`src/rtl/fifo_pkg.sv`:
```
// rtl/fifo_pkg.sv - shared constants and helpers for the FIFO read-side drain engine
package fifo_pkg;

    localparam int         DATA_SIZE_DEF = 32;
    localparam logic [1:0] SKID_DEPTH    = 2'd2;

    function automatic int clog2(input int value);
        int r;
        r = 0;
        for (int v = value - 1; v > 0; v = v >> 1) begin
            r = r + 1;
        end
        return r;
    endfunction

endpackage

```
`src/rtl/fifo_rd_stream_if.sv`:
```
// rtl/fifo_rd_stream_if.sv - FIFO read port plus outgoing valid/ready stream
interface fifo_rd_stream_if #(
    parameter int DATA_SIZE = fifo_pkg::DATA_SIZE_DEF
);

    logic                 f_empty;
    logic [DATA_SIZE-1:0] f_rdata;
    logic                 f_ren;
    logic                 m_valid;
    logic                 m_ready;
    logic [DATA_SIZE-1:0] m_data;
    logic                 m_last;

    // master: the drain engine; slave: the FIFO and downstream consumer
    modport master (
        input  f_empty,
        input  f_rdata,
        input  m_ready,
        output f_ren,
        output m_valid,
        output m_data,
        output m_last
    );

    modport slave (
        output f_empty,
        output f_rdata,
        output m_ready,
        input  f_ren,
        input  m_valid,
        input  m_data,
        input  m_last
    );

endinterface

```
`src/rtl/fifo_rd_stream_skid_buf2.sv`:
```
// rtl/fifo_rd_stream_skid_buf2.sv - two-entry register FIFO; head entry drives dout
module skid_buf2
    import fifo_pkg::*;
#(
    parameter int WIDTH = DATA_SIZE_DEF
) (
    input  logic             clk,
    input  logic             rst_n,
    input  logic             push,
    input  logic [WIDTH-1:0] din,
    input  logic             pop,
    output logic [WIDTH-1:0] dout,
    output logic [1:0]       occ
);

    logic [WIDTH-1:0] head;
    logic [WIDTH-1:0] tail;
    logic             pop_ok;
    logic             push_ok;

    assign pop_ok  = pop && (occ != 2'd0);
    assign push_ok = push && ((occ != SKID_DEPTH) || pop_ok);
    assign dout    = head;

    always_ff @(posedge clk or negedge rst_n) begin
        if (!rst_n) begin
            head <= '0;
            tail <= '0;
            occ  <= 2'd0;
        end else begin
            unique case ({push_ok, pop_ok})
                2'b10: begin
                    if (occ == 2'd0) head <= din;
                    else             tail <= din;
                    occ <= occ + 2'd1;
                end
                2'b01: begin
                    if (occ == SKID_DEPTH) head <= tail;
                    occ <= occ - 2'd1;
                end
                // Simultaneous push and pop keeps occupancy; the new word queues behind.
                2'b11: begin
                    if (occ == 2'd1) begin
                        head <= din;
                    end else begin
                        head <= tail;
                        tail <= din;
                    end
                end
                default: begin
                end
            endcase
        end
    end

endmodule

```
`src/rtl/fifo_rd_stream.sv`:
```
// rtl/fifo_rd_stream.sv - drains the async FIFO read port into a packetised valid/ready stream
module fifo_rd_stream
    import fifo_pkg::*;
#(
    parameter int DATA_SIZE = DATA_SIZE_DEF,
    parameter int PKT_LEN   = 16,
    parameter int CNT_SIZE  = 16
) (
    input  logic                r_clk,
    input  logic                r_rstn,
    input  logic                en,
    fifo_rd_stream_if.master    s,
    output logic [CNT_SIZE-1:0] pkt_cnt,
    output logic                busy
);

    localparam int BCNT_W = (clog2(PKT_LEN) > 1) ? clog2(PKT_LEN) : 1;
    localparam logic [BCNT_W-1:0] LAST_BEAT = BCNT_W'(PKT_LEN - 1);

    logic [1:0]        occ;
    logic              beat;
    logic [BCNT_W-1:0] bcnt;

    // Pop decision uses only registered occupancy, never m_ready; held off during reset.
    assign s.f_ren   = r_rstn && en && !s.f_empty && (occ < SKID_DEPTH);
    assign s.m_valid = (occ != 2'd0);
    assign beat      = s.m_valid && s.m_ready;
    assign s.m_last  = s.m_valid && (bcnt == LAST_BEAT);
    assign busy      = s.m_valid || (bcnt != '0);

    skid_buf2 #(
        .WIDTH (DATA_SIZE)
    ) u_skid (
        .clk   (r_clk),
        .rst_n (r_rstn),
        .push  (s.f_ren),
        .din   (s.f_rdata),
        .pop   (beat),
        .dout  (s.m_data),
        .occ   (occ)
    );

    always_ff @(posedge r_clk or negedge r_rstn) begin
        if (!r_rstn) begin
            bcnt    <= '0;
            pkt_cnt <= '0;
        end else if (beat) begin
            if (bcnt == LAST_BEAT) begin
                bcnt    <= '0;
                pkt_cnt <= pkt_cnt + 1'b1;
            end else begin
                bcnt <= bcnt + 1'b1;
            end
        end
    end

endmodule

```
`src/flat_wrapper.sv`:
```
// flat-port wrapper written by rule: the top's interface ports become plain ports
module fifo_rd_stream_flat import fifo_pkg::*;
#(
    parameter int DATA_SIZE = DATA_SIZE_DEF,
    parameter int PKT_LEN   = 16,
    parameter int CNT_SIZE  = 16
)
  (r_clk, r_rstn, en, pkt_cnt, busy, s_f_empty, s_f_rdata, s_m_ready, s_f_ren, s_m_valid, s_m_data, s_m_last);
  fifo_rd_stream_if #(.DATA_SIZE(DATA_SIZE)) s_i ();
  input  logic r_clk;
  input  logic r_rstn;
  input  logic en;
  output logic [CNT_SIZE-1:0] pkt_cnt;
  output logic busy;
  input wire logic [$bits(s_i.f_empty)-1:0] s_f_empty;
  input wire logic [$bits(s_i.f_rdata)-1:0] s_f_rdata;
  input wire logic [$bits(s_i.m_ready)-1:0] s_m_ready;
  output wire logic [$bits(s_i.f_ren)-1:0] s_f_ren;
  output wire logic [$bits(s_i.m_valid)-1:0] s_m_valid;
  output wire logic [$bits(s_i.m_data)-1:0] s_m_data;
  output wire logic [$bits(s_i.m_last)-1:0] s_m_last;
  assign s_i.f_empty = s_f_empty;
  assign s_i.f_rdata = s_f_rdata;
  assign s_i.m_ready = s_m_ready;
  assign s_f_ren = s_i.f_ren;
  assign s_m_valid = s_i.m_valid;
  assign s_m_data = s_i.m_data;
  assign s_m_last = s_i.m_last;
  fifo_rd_stream #(.DATA_SIZE(DATA_SIZE), .PKT_LEN(PKT_LEN), .CNT_SIZE(CNT_SIZE)) u_core (.r_clk(r_clk), .r_rstn(r_rstn), .en(en), .s(s_i), .pkt_cnt(pkt_cnt), .busy(busy));
endmodule
```
`config.mk`:
```
export PLATFORM = asap7
export DESIGN_NAME = fifo_rd_stream_flat
export DESIGN_NICKNAME = d
export VERILOG_FILES = /design/src/rtl/fifo_pkg.sv /design/src/rtl/fifo_rd_stream_if.sv /design/src/rtl/fifo_rd_stream_skid_buf2.sv /design/src/rtl/fifo_rd_stream.sv /design/src/flat_wrapper.sv
export SDC_FILE = /design/constraint.sdc
export NUM_CORES = 1
export LEC_CHECK = 0
export BUFFER_PORTS_ARGS = -buffer_cell BUFx2_ASAP7_75t_R
export CORE_MARGIN = 1
export CORE_UTILIZATION = 63
export CORNER = TC
export CTS_BUF_LIST = BUFx4_ASAP7_75t_R
export DETAILED_ROUTE_END_ITERATION = 10
export GPL_ROUTABILITY_DRIVEN = 0
export HOLD_SLACK_MARGIN = 2.0
export PLACE_DENSITY = 0.87
export SLEW_MARGIN = 40
export SYNTH_ARGS = -nofsm -noshare
export SYNTH_HDL_FRONTEND = slang
export SYNTH_SLANG_ARGS = --single-unit
```
`constraint.sdc`:
```
# times in ps, capacitances in fF
create_clock -name r_clk -period 730 [get_ports r_clk]
set_input_delay 0 -clock r_clk [delete_from_list [all_inputs] [get_ports r_clk]]
set_output_delay 0 -clock r_clk [all_outputs]
set_load 2 [all_outputs]
```
# == After elaboration in Yosys (flattened, before gate mapping) ==
# Index checks and enable logic that the tools add are counted.
# classes
n_addsub,4
n_lt_le_gt_ge,1
n_eq_ne,11
n_mux,9
n_reduce_logical,19
# op_table
cell,count
$mux W32,5
$pmux W32 S3,1
$pmux W32 S2,1
$add A16 B1 Y16 const B,1
$ne A2 B2 Y1 const B,5
$logic_and A1 B1 Y1,7
$eq A2 B2 Y1 const B,3
$reduce_and A3 Y1,2
$reduce_bool A2 Y1,3
$add A4 B1 Y4 const B,1
$eq A2 B1 Y1 const B,2
$eq A4 B4 Y1 const B,1
$mux W4,1
$pmux W2 S2,1
$reduce_bool A4 Y1,1
$reduce_bool A3 Y1,1
$add A2 B1 Y2 const B,1
$logic_not A2 Y1,1
$logic_or A1 B1 Y1,2
$lt A2 B2 Y1 const B,1
$reduce_and A2 Y1,1
$sub A2 B1 Y2 const B,1
$logic_not A1 Y1,1
# word_totals
ff_bits,86
word_cells,49

# == Longest topological paths before layout ==
# Gate-level depths: netlist (run 1).
# logic_depth
ltp_word,8
mapped_depth,7

# == Modules after synthesis ==
# Synthesis (run 1) repeated with hierarchy kept, for this count alone.
# unflattened
hier_cells,438
hier_area_um2,66.383
# modules_own_cells
module,instances,cells_per_inst,area_per_inst_um2
skid_buf2,1,344,51.715
fifo_rd_stream,1,94,14.667

# == Worst setup path before layout (run 1) ==
# No wires, ideal clock.
# synth_timing
path_kind,flip-flop to flip-flop
from,reg u_core.bcnt[2]
to,reg u_core.pkt_cnt[13]
setup_ps,26.7
arrival_ps,256.2
slack_ps,447.1
stages_incl_launch_ff,6
n_path_buf,1
period_less_slack_ps,282.9
path_cell_list,DFFASRHQNx1 > OR5x1 > OR5x1 > BUFx6f > OR4x1 > XNOR2x1
# synth_via
elab_chain_cells,2
# synth_lines
element,line,source
"start, declared",fifo_rd_stream.sv:22,logic [BCNT_W-1:0] bcnt;
"start signal, assigned",fifo_rd_stream.sv:52,bcnt <= bcnt + 1'b1;
$eq A4 B4 Y1,fifo_rd_stream.sv:48,if (bcnt == LAST_BEAT) begin
$reduce_and A2 Y1 (no line),-,
"end signal, assigned",fifo_rd_stream.sv:50,pkt_cnt <= pkt_cnt + 1'b1;
"end, declared",fifo_rd_stream.sv:13,"output logic [CNT_SIZE-1:0] pkt_cnt,"
# No other way between the ends.
# A chain may end at the register's enable or synchronous reset.

# == Worst setup path after layout (run 1) ==
# layout_timing
from,reg u_core.u_skid.occ[1]
to,"reg u_core.u_skid.head[13], in the netlist u_core.u_skid.dout[13]"
# layout_via
elab_chain_cells,8
# layout_lines
element,line,source
"start, declared",fifo_rd_stream_skid_buf2.sv:13,output logic [1:0] occ
"start signal, assigned",fifo_rd_stream_skid_buf2.sv:35,occ <= occ + 2'd1;
"start signal, assigned",fifo_rd_stream_skid_buf2.sv:39,occ <= occ - 2'd1;
$reduce_bool A2 Y1,"fifo_rd_stream_skid_buf2.sv:21, fifo_rd_stream.sv:26",
$logic_and A1 B1 Y1,fifo_rd_stream.sv:27,assign beat = s.m_valid && s.m_ready;
$logic_and A1 B1 Y1,fifo_rd_stream_skid_buf2.sv:21,assign pop_ok = pop && (occ != 2'd0);
$logic_or A1 B1 Y1,fifo_rd_stream_skid_buf2.sv:22,assign push_ok = push && ((occ != SKID_DEPTH) || pop_ok);
$logic_and A1 B1 Y1,fifo_rd_stream_skid_buf2.sv:22,
$eq A2 B1 Y1 or $eq A2 B2 Y1 (tied branches),fifo_rd_stream_skid_buf2.sv:31,"unique case ({push_ok, pop_ok})"
$ne A2 B2 Y1 (no line) or $reduce_bool A3 Y1 (tied branches),-,
$reduce_and A3 Y1 (no line),-,
"end signal, assigned",fifo_rd_stream_skid_buf2.sv:33,if (occ == 2'd0) head <= din;
"end signal, assigned",fifo_rd_stream_skid_buf2.sv:38,if (occ == SKID_DEPTH) head <= tail;
"end signal, assigned",fifo_rd_stream_skid_buf2.sv:44,head <= din;
"end, declared",fifo_rd_stream_skid_buf2.sv:16,logic [WIDTH-1:0] head;
# Several ways; a longest one is shown, not always the timed one.

==> flow_summary.toml, run 1 <==
[run_status]
status = "complete, no violations"

[power]
p_switching_uw = 254
p_sw_frac = 0.354
power.density_nw_per_um2 = 7950
total_power_uw = 719
clkPwrFrac = 0.102
comb_power_share = 0.516
internal-power_uw = 464
share_seq_of_total_power = 0.381
leakagePower_uw = 0.0583
ir_drop_mv = 3.53

[drt]
drt-wirelength-per-cell_um = 1.90
drc = 0
vias = 5533
drt_iter0_drc = 156
antenna_left = 0
wl_um = 1530
via_per_inst = 6.88
drt-pass1-iter-count = 6

[sta]
finalHoldViolations = 0
rsz0062_at_grt = "no"
tightest_slew_ps = 138
min_period_over_period = 0.563
period_needed_ps = 411
fin_skew_ps = 3.99
setup_violations = 0
final-max-slew-violation-count = 0
slew_headroom = 0.568
tns_ps = 0
fmax_mhz = 2430

[cts]
clk_latency_ps = 64
cts_resized = 0
cts_tree = "done"
postCtsSetupBuffers = 0
clk_pin_slew_ps = 27
htreeDepth = 3
holdBufCountCts = 100
cts_buffer_depth = 2
cts_made_buffers = 9
cts_sinks = 86
ctsRootBufferMaster = "BUFx4"

[floorplanning]
dieArea_sq_um = 159
io_pins = 89
die_y_um = 12.6
start_util = 0.655
fp.dieW_um = 12.6
rows = 38
core_sq_um = 108

[global_route]
grt_max_degree = 74
grt-ovfl-total = 0
grt_pass1_wl_um = 2490
grt_pass1_vias = 5177
grt.total_usage = 0.118

[setup_path]
end_kind = "flip-flop"
crit_buf_inv = 1
cpPeakStageDelay_ps = 82
cp_slowest_cell = "AOI22x1"
cp.required_ps = 776
setup.worst_path.start_class = "flip-flop"
cp_cell_sequence = "AND2x2, AO32x2, AOI22x1, BUFx3, OA31x2"
criticalPathCategory = "reg2reg"
critPathMaxFanout = 33
arrival_ps = 457
path_delay_family = "compound AO/OA/AOI/OAI gates"

[synth]
ys_seq_area_frac = 0.461
avgSynthCellArea_sq_um = 0.152
synthFlopType = "DFFASRHQNx1"
syn_inst = 465
synth-async-reset-ratio = 1.00
syn_area_sq_um = 70.7
yosys_warnings = 1
ys_ff_latch = 86
synth_cell_types = 29

[flow_run]
max_cap_violations = 0

[cells_and_area]
layout_common_cells = "BUFx2, DFFASRHQNx1, TIEHIx1, INVx1, OA21x2"
syn_to_final_growth_pct = 27.8
layout_commonest_cell = "BUFx2"
antennaDiodeCount = 0
num-fill-cells = 427
nets = 760
final_layout_size_suffix_gt1_frac = 0.464

[placement]
hpwl_um = 932
port_buffers = 88

[hold_path]
hold_class = "in2async"
-- stage by stage --
step | cells | hold slack, ps | worst slack, ps | cell area [sq um] | util
floorplan | 550 | -21.2 | 447 | 74.5 | -
CTS | 802 | 2.68 | 331 | 89.8 | 0.831
global route | 804 | 2.79 | 314 | 90.4 | 0.837
detailed placement | 686 | 2.37 | 334 | 81.1 | 0.751
finish | 804 | 3.90 | 319 | 90.4 | 0.837
global placement | 681 | 2.88 | 298 | 80.5 | 0.745
-- cells by family after synthesis --
group	share of synthesized area
AOI/OAI and AO/OA	0.265
xor gates and xnor gates	0.0466
buffers and inverters	0.0977
DFF	0.461
other	0.000618
and+or+nand+nor	0.129
-- per-layer routing --
metal | share of wire | routed length, um | global-route usage | vias to the layer above
M5 | 0.037 | 57 | 0.0377 | 0
M7 | 0 | 0 | 0 | -
M3 | 0.54 | 823 | 0.260 | 545
M1 | - | - | - | 1995
M6 | 0 | 0 | 0 | 0
M4 | 0.14 | 209 | 0.0266 | 75
M2 | 0.28 | 434 | 0.248 | 2918
-- path summary, 6_finish.rpt --
kind                                             startpoint                            endpoint  slack (ps)  depth (start not counted)
max                        u_core.u_skid.occ[1]$_DFFE_PN0P_  u_core.u_skid.dout[13]$_DFFE_PN0P_         319                          5
min                                                  r_rstn   u_core.u_skid.tail[4]$_DFFE_PN0P_           4                          5
max reg2reg                u_core.u_skid.occ[1]$_DFFE_PN0P_  u_core.u_skid.dout[13]$_DFFE_PN0P_         319                          5
min reg2reg                  u_core.pkt_cnt[15]$_DFFE_PN0P_      u_core.pkt_cnt[15]$_DFFE_PN0P_          66                          2
max in group asynchronous                            r_rstn       u_core.pkt_cnt[9]$_DFFE_PN0P_         625                          7
min in group r_clk                            s_f_rdata[25]  u_core.u_skid.dout[25]$_DFFE_PN0P_           6                          5
-- worst register-to-register path, stage delays in order (launching register included) --
cell and delay [ps]:
DFFASRHQNx1 80, AND2x2 32, AO32x2 79, AOI22x1 83, BUFx3 67, OA31x2 53
-- power by group through the flow --
| stage | clock (uW) | combinational [uW] | sequential, uW |
|---|---|---|---|
| after floorplan | 0 | 269 | 272 |
| after global placement | 0 | 322 | 276 |
| after detailed placement | 0 | 330 | 278 |
| after CTS | 73.8 | 365 | 273 |
| after global routing | 77.2 | 387 | 278 |
| final | 73.4 | 371 | 274 |
-- cells in the mapped netlist, types with 5 or more instances --
library cell	number	area, sq um
OR3x1	9	0.787
XNOR2x1	6	1.05
INVx1	86	3.76
OA31x2	32	7.00
DFFASRHQNx1	86	32.6
NAND2x1	35	3.06
NOR2x1	5	0.437
XNOR2x2	12	1.92
BUFx2	28	2.04
OA21x2	64	6.53
AO221x1	32	4.67
OR5x1	5	0.583
BUFx3	7	0.612
AND3x1	32	2.80
-- flip-flops by register name, indices dropped and copies added, names as in the netlist --
name	cells
u_core.u_skid.tail	32
u_core.bcnt	4
u_core.pkt_cnt	16
u_core.u_skid.dout	32
u_core.u_skid.occ	2
-- final cells by class --
| type | instances | area [sq um] | area share |
|---|---|---|---|
| sequential | 86 | 32.6 | 0.361 |
| multi-input combinational | 253 | 31.2 | 0.345 |
| clock inverter | 6 | 0.365 | 0.00403 |
| tap | 76 | 2.22 | 0.0245 |
| inverter | 87 | 3.83 | 0.0424 |
| timing repair buffer | 200 | 15.4 | 0.170 |
| clock buffer | 10 | 1.02 | 0.0113 |
| tie | 86 | 3.76 | 0.0416 |
No activity file was read; power rests on OpenSTA's default activity.
==> run 2, diff against run 1 <==
Settings changed: CORE_UTILIZATION 63 to 59, PLACE_DENSITY 0.87 to 0.82.
Clock period 730 ps to 420 ps, I/O delays scaled along.
==> flow_summary.toml, run 2 (synthesis results as in run 1) <==
[power]
clkPwrFrac = 0.103
p_sw_frac = 0.350
ir_drop_mv = 6.88
power.density_nw_per_um2 = 13800
comb_power_share = 0.514
leakagePower_uw = 0.0572
internal-power_uw = 805
share_seq_of_total_power = 0.384
p_switching_uw = 433

[drt]
drc = 0
drt-pass1-iter-count = 4
via_per_inst = 6.66
drt_iter0_drc = 214
antenna_left = 0
vias = 5391
wl_um = 1440
drt-wirelength-per-cell_um = 1.78

[placement]
port_buffers = 88
hpwl_um = 915
post-place-cells = 691
post-place-ws_ps = 103

[cts]
clk_pin_slew_ps = 26
clk_latency_ps = 64
cts_sinks = 86
ctsRootBufferMaster = "BUFx4"
holdBufCountCts = 102
htreeDepth = 3
cts_resized = 0
cts_tree = "done"
cts_buffer_depth = 2
cts_made_buffers = 9
postCtsSetupBuffers = 0

[floorplanning]
die_y_um = 12.9
start_util = 0.600
dieArea_sq_um = 168
io_pins = 89
fp.dieW_um = 12.9
core_sq_um = 118
rows = 40

[sta]
fmax_mhz = 2940
min_period_over_period = 0.810
rsz0062_at_grt = "no"
tns_ps = 0
finalHoldViolations = 0
tightest_slew_ps = 157
slew_headroom = 0.510
final-max-slew-violation-count = 0
fin_ws_ps = 79.7
period_needed_ps = 340
setup_violations = 0
fin_skew_ps = 4.30

[global_route]
grt-ovfl-total = 0
grt_pass1_vias = 5162
grt_max_degree = 88
grt.total_usage = 0.107
grt_pass1_wl_um = 2350

[setup_path]
cp_cell_sequence = "AND2x4, OR5x1, BUFx3, NAND2x1, OA21x2, BUFx2"
end_kind = "flip-flop"
cpPeakStageDelay_ps = 79
cp_slowest_cell = "DFFASRHQNx1"
setup.worst_path.start_class = "flip-flop"
ff2ff_path_depth = 6
crit_buf_inv = 2
r2r_setup_slack_ps = 80
arrival_ps = 387
setup.worst_path.start = "u_core.u_skid.occ[1]$_DFFE_PN0P_"
r2r-start = "u_core.u_skid.occ[1]$_DFFE_PN0P_"
critPathMaxFanout = 49
cp.required_ps = 467
criticalPathCategory = "reg2reg"
rr_endpoint = "u_core.u_skid.tail[22]$_DFFE_PN0P_"
path_delay_family = "simple AND/OR/NAND/NOR gates"

[hold_path]
whs_endpoint = "u_core.u_skid.dout[18]$_DFFE_PN0P_"
hold_class = "in2reg"
min-delay-start = "s_f_rdata[18]"
hold_depth = 5

[run_status]
status = "complete, no violations"

[cells_and_area]
layout_commonest_cell = "BUFx2"
nets = 761
syn_to_final_growth_pct = 27.3
num-fill-cells = 552
antennaDiodeCount = 0
final_cells = 809
layout_common_cells = "BUFx2, DFFASRHQNx1, TIEHIx1, INVx1, OA21x2"
final_layout_size_suffix_gt1_frac = 0.464
fin_util = 0.764

[flow_run]
max_cap_violations = 0
[run 2: worst max-delay path by stage]
stage	end	slack (ps)	cells after the start
3_3_place_gp	u_core.u_skid.dout[21]$_DFFE_PN0P_	108	6
2_1_floorplan	u_core.pkt_cnt[13]$_DFFE_PN0P_	137	5
4_1_cts	u_core.u_skid.tail[22]$_DFFE_PN0P_	90	6
3_5_place_dp	u_core.u_skid.dout[19]$_DFFE_PN0P_	103	6
5_1_grt	u_core.u_skid.tail[22]$_DFFE_PN0P_	74	6
6_report	u_core.u_skid.tail[22]$_DFFE_PN0P_	80	6
[run 2: routing by layer]
metal | GRT usage | wire [um]
M2 | 0.228 | 451
M3 | 0.232 | 753
M4 | 0.0266 | 178
M5 | 0.0381 | 60
M6 | 0 | 0
M7 | 0 | 0
[run 2: metrics by stage]
step	hold slack, ps	area (sq um)	total power (uW)
after floorplan	-21.2	74.5	941
after global placement	29.1	81.2	1040
after detailed placement	29.1	81.2	1050
after CTS	4.57	90.0	1240
after global routing	3.25	90.0	1280
final	6.32	90.0	1240
[run 2: power by group through the flow]
stage,clock [uW],combinational (uW),sequential (uW)
after detailed placement,0,572,482
after CTS,129,632,475
after global routing,135,664,481
after floorplan,0,468,473
final,127,636,475
after global placement,0,564,480
[run 2: worst reg2reg max path, stage by stage, from the launching register on]
cell and delay (ps):
DFFASRHQNx1 79, AND2x4 37, OR5x1 52, BUFx3 64, NAND2x1 46, OA21x2 26
BUFx2 19
[run 2: cell type report]
type	count	area, sq um	area share
multi-input combinational	253	31.2	0.346
timing repair buffer	201	14.9	0.166
tap	80	2.33	0.0259
clock inverter	6	0.365	0.00405
sequential	86	32.6	0.362
inverter	87	3.83	0.0426
clock buffer	10	1.02	0.0113
tie	86	3.76	0.0418
==> run 3, diff against run 2 <==
Settings changed: ABC_AREA set to 1, CORE_UTILIZATION 59 to 53, PLACE_DENSITY 0.82 to 0.78.
Clock period 420 ps to 297 ps, I/O delays scaled along.
==> flow_summary.toml, run 3 <==
[floorplanning]
dieArea_sq_um = 185
core_sq_um = 131
io_pins = 89
start_util = 0.543
die_y_um = 13.6
rows = 42
fp.dieW_um = 13.6

[cts]
cts_resized = 0
cts_buffer_depth = 2
ctsRootBufferMaster = "BUFx4"
clk_latency_ps = 64
cts_sinks = 86
htreeDepth = 3
clk_pin_slew_ps = 24
cts_tree = "done"
cts_made_buffers = 9

[global_route]
grt_pass1_wl_um = 2340
grt_pass1_vias = 5168
grt.total_usage = 0.0980
grt_max_degree = 80
grt-ovfl-total = 0

[cells_and_area]
final_layout_size_suffix_gt1_frac = 0.367
num-fill-cells = 676
syn_to_final_growth_pct = 31.5
antennaDiodeCount = 0
fin_util = 0.714
final_cells = 888
layout_common_cells = "BUFx2, OAI21x1, INVx1, DFFASRHQNx1, TIEHIx1"
layout_commonest_cell = "BUFx2"
nets = 838

[power]
comb_power_share = 0.501
leakagePower_uw = 0.0628
ir_drop_mv = 6.69
clkPwrFrac = 0.106
power.density_nw_per_um2 = 18000
share_seq_of_total_power = 0.393
total_power_uw = 1680
p_switching_uw = 719
internal-power_uw = 964
p_sw_frac = 0.427

[sta]
period_needed_ps = 285
rsz0062_at_grt = "no"
hold_ws_ps = 1.68
tightest_slew_ps = 194
fmax_mhz = 3500
setup_violations = 0
fin_skew_ps = 3.89
finalHoldViolations = 0
min_period_over_period = 0.961
tns_ps = 0
final-max-slew-violation-count = 0
slew_headroom = 0.393

[setup_path]
ff2ff_path_depth = 8
critPathMaxFanout = 17
criticalPathCategory = "reg2reg"
end_kind = "flip-flop"
setup.worst_path.start_class = "flip-flop"
cp.required_ps = 344
arrival_ps = 332

[synth]
yosys.area.top_type = "DFFASRHQNx1"
avgSynthCellArea_sq_um = 0.145
synth_cell_types = 28
yosys_warnings = 1
ys_seq_area_frac = 0.458
synthFlopType = "DFFASRHQNx1"
synth.top_cell.area_share = 0.458
syn_inst = 491
synthTopCellsByCount = "OAI21x1, INVx1, DFFASRHQNx1"
synth-async-reset-ratio = 1.00
synth_most_common_cell = "OAI21x1"
syn_area_sq_um = 71.2
synthTopCellsByArea = "DFFASRHQNx1, OAI21x1, NOR2x1"
ys_ff_latch = 86

[placement]
hpwl_um = 921
post-place-cells = 737
port_buffers = 88

[hold_path]
hold_class = "in2async"

[drt]
wl_m4_um = 134
vias = 5211
routed-wl-m3_um = 731
wl_um = 1380
drt-wirelength-per-cell_um = 1.55
drc = 0
via_per_inst = 5.87
antenna_left = 0
m2_length_um = 453
drt-pass1-iter-count = 3
drt_iter0_drc = 57

[run_status]
status = "complete, no violations"

[flow_run]
max_cap_violations = 0
==> run 3: cell types whose count changed in the layout (fill, tap and decap cells not counted), sizes merged, moves of 11 or more <==
cell / delta
OA31: -31
NOR2: +46
NAND2: +14
OA21: -62
XOR2: +13
AND3: -30
AND2: +11
BUF: +38
OAI21: +127
XNOR2: -18
AO221: -32
==> run 3: what timing repair did <==
item                                    4_1_cts  5_1_grt
hold buffers                                135        1
endpoints found under the setup margin        0       16
hold endpoints to repair                    155        1
setup buffers                                 0        1
==> run 3: per-stage QoR <==
stage               instance area [sq um]  worst slack, ps
finish                               93.6             11.6
global route                         93.6             1.49
CTS                                  93.5             8.62
detailed placement                   82.3             13.1
global placement                     82.3             20.7
floorplan                            74.9             30.3
==> run 3: metal layers <==
| layer | part of all wire | global-route usage |
|---|---|---|
| M6 | 0 | 0 |
| M5 | 0.042 | 0.0363 |
| M3 | 0.53 | 0.208 |
| M7 | 0 | 0 |
| M2 | 0.33 | 0.203 |
| M4 | 0.097 | 0.0321 |
==> run 3: path summary, 6_finish.rpt <==
check	from	end	slack (ps)
max in group asynchronous	r_rstn	u_core.bcnt[3]$_DFFE_PN0P_	224
max reg2reg	u_core.u_skid.occ[0]$_DFFE_PN0P_	u_core.u_skid.dout[1]$_DFFE_PN0P_	12
max	u_core.u_skid.occ[0]$_DFFE_PN0P_	u_core.u_skid.dout[1]$_DFFE_PN0P_	12
min reg2reg	u_core.u_skid.tail[28]$_DFFE_PN0P_	u_core.u_skid.tail[28]$_DFFE_PN0P_	55
min	r_rstn	u_core.pkt_cnt[11]$_DFFE_PN0P_	2
min in group r_clk	s_f_rdata[31]	u_core.u_skid.tail[31]$_DFFE_PN0P_	8
==> run 3: power groups by stage <==
| stage | registers, uW | logic [uW] | clock network (uW) |
|---|---|---|---|
| after CTS | 664 | 844 | 180 |
| after global placement | 670 | 783 | 0 |
| after global routing | 672 | 893 | 192 |
| after detailed placement | 675 | 797 | 0 |
| final | 662 | 843 | 178 |
| after floorplan | 663 | 639 | 0 |
==> run 3: logic make-up (layout without fill, tap and decap cells) <==
kind of cell | after synthesis | after routing | share of synthesized area
other | 1 | 86 | 0.000614
xor gates and xnor gates | 15 | 15 | 0.0338
DFF | 86 | 86 | 0.458
and+or+nand+nor | 132 | 132 | 0.181
AOI/OAI and AO/OA | 140 | 140 | 0.229
buffers and inverters | 117 | 345 | 0.0981
==> run 3: worst max-delay path, cell delays in order, from the launching register on <==
cell and delay, ps:
DFFASRHQNx1 83, NAND2x2 29, AND2x4 31, NAND2x2 11, INVx2 10, BUFx3 43
NOR2x1 19, BUFx2 23, OAI21x1 12
==> run 3: layout make-up <==
| type | instances | area, sq um | area share |
|---|---|---|---|
| flip-flops and latches | 86 | 32.6 | 0.348 |
| multi-input cells | 287 | 31.6 | 0.337 |
| repair buffers | 238 | 17.8 | 0.190 |
| inverters | 93 | 4.13 | 0.0441 |
| tie cells | 86 | 3.76 | 0.0402 |
| well taps | 84 | 2.45 | 0.0262 |
| clock buffers | 11 | 1.12 | 0.0120 |
| clock inverters | 3 | 0.175 | 0.00187 |
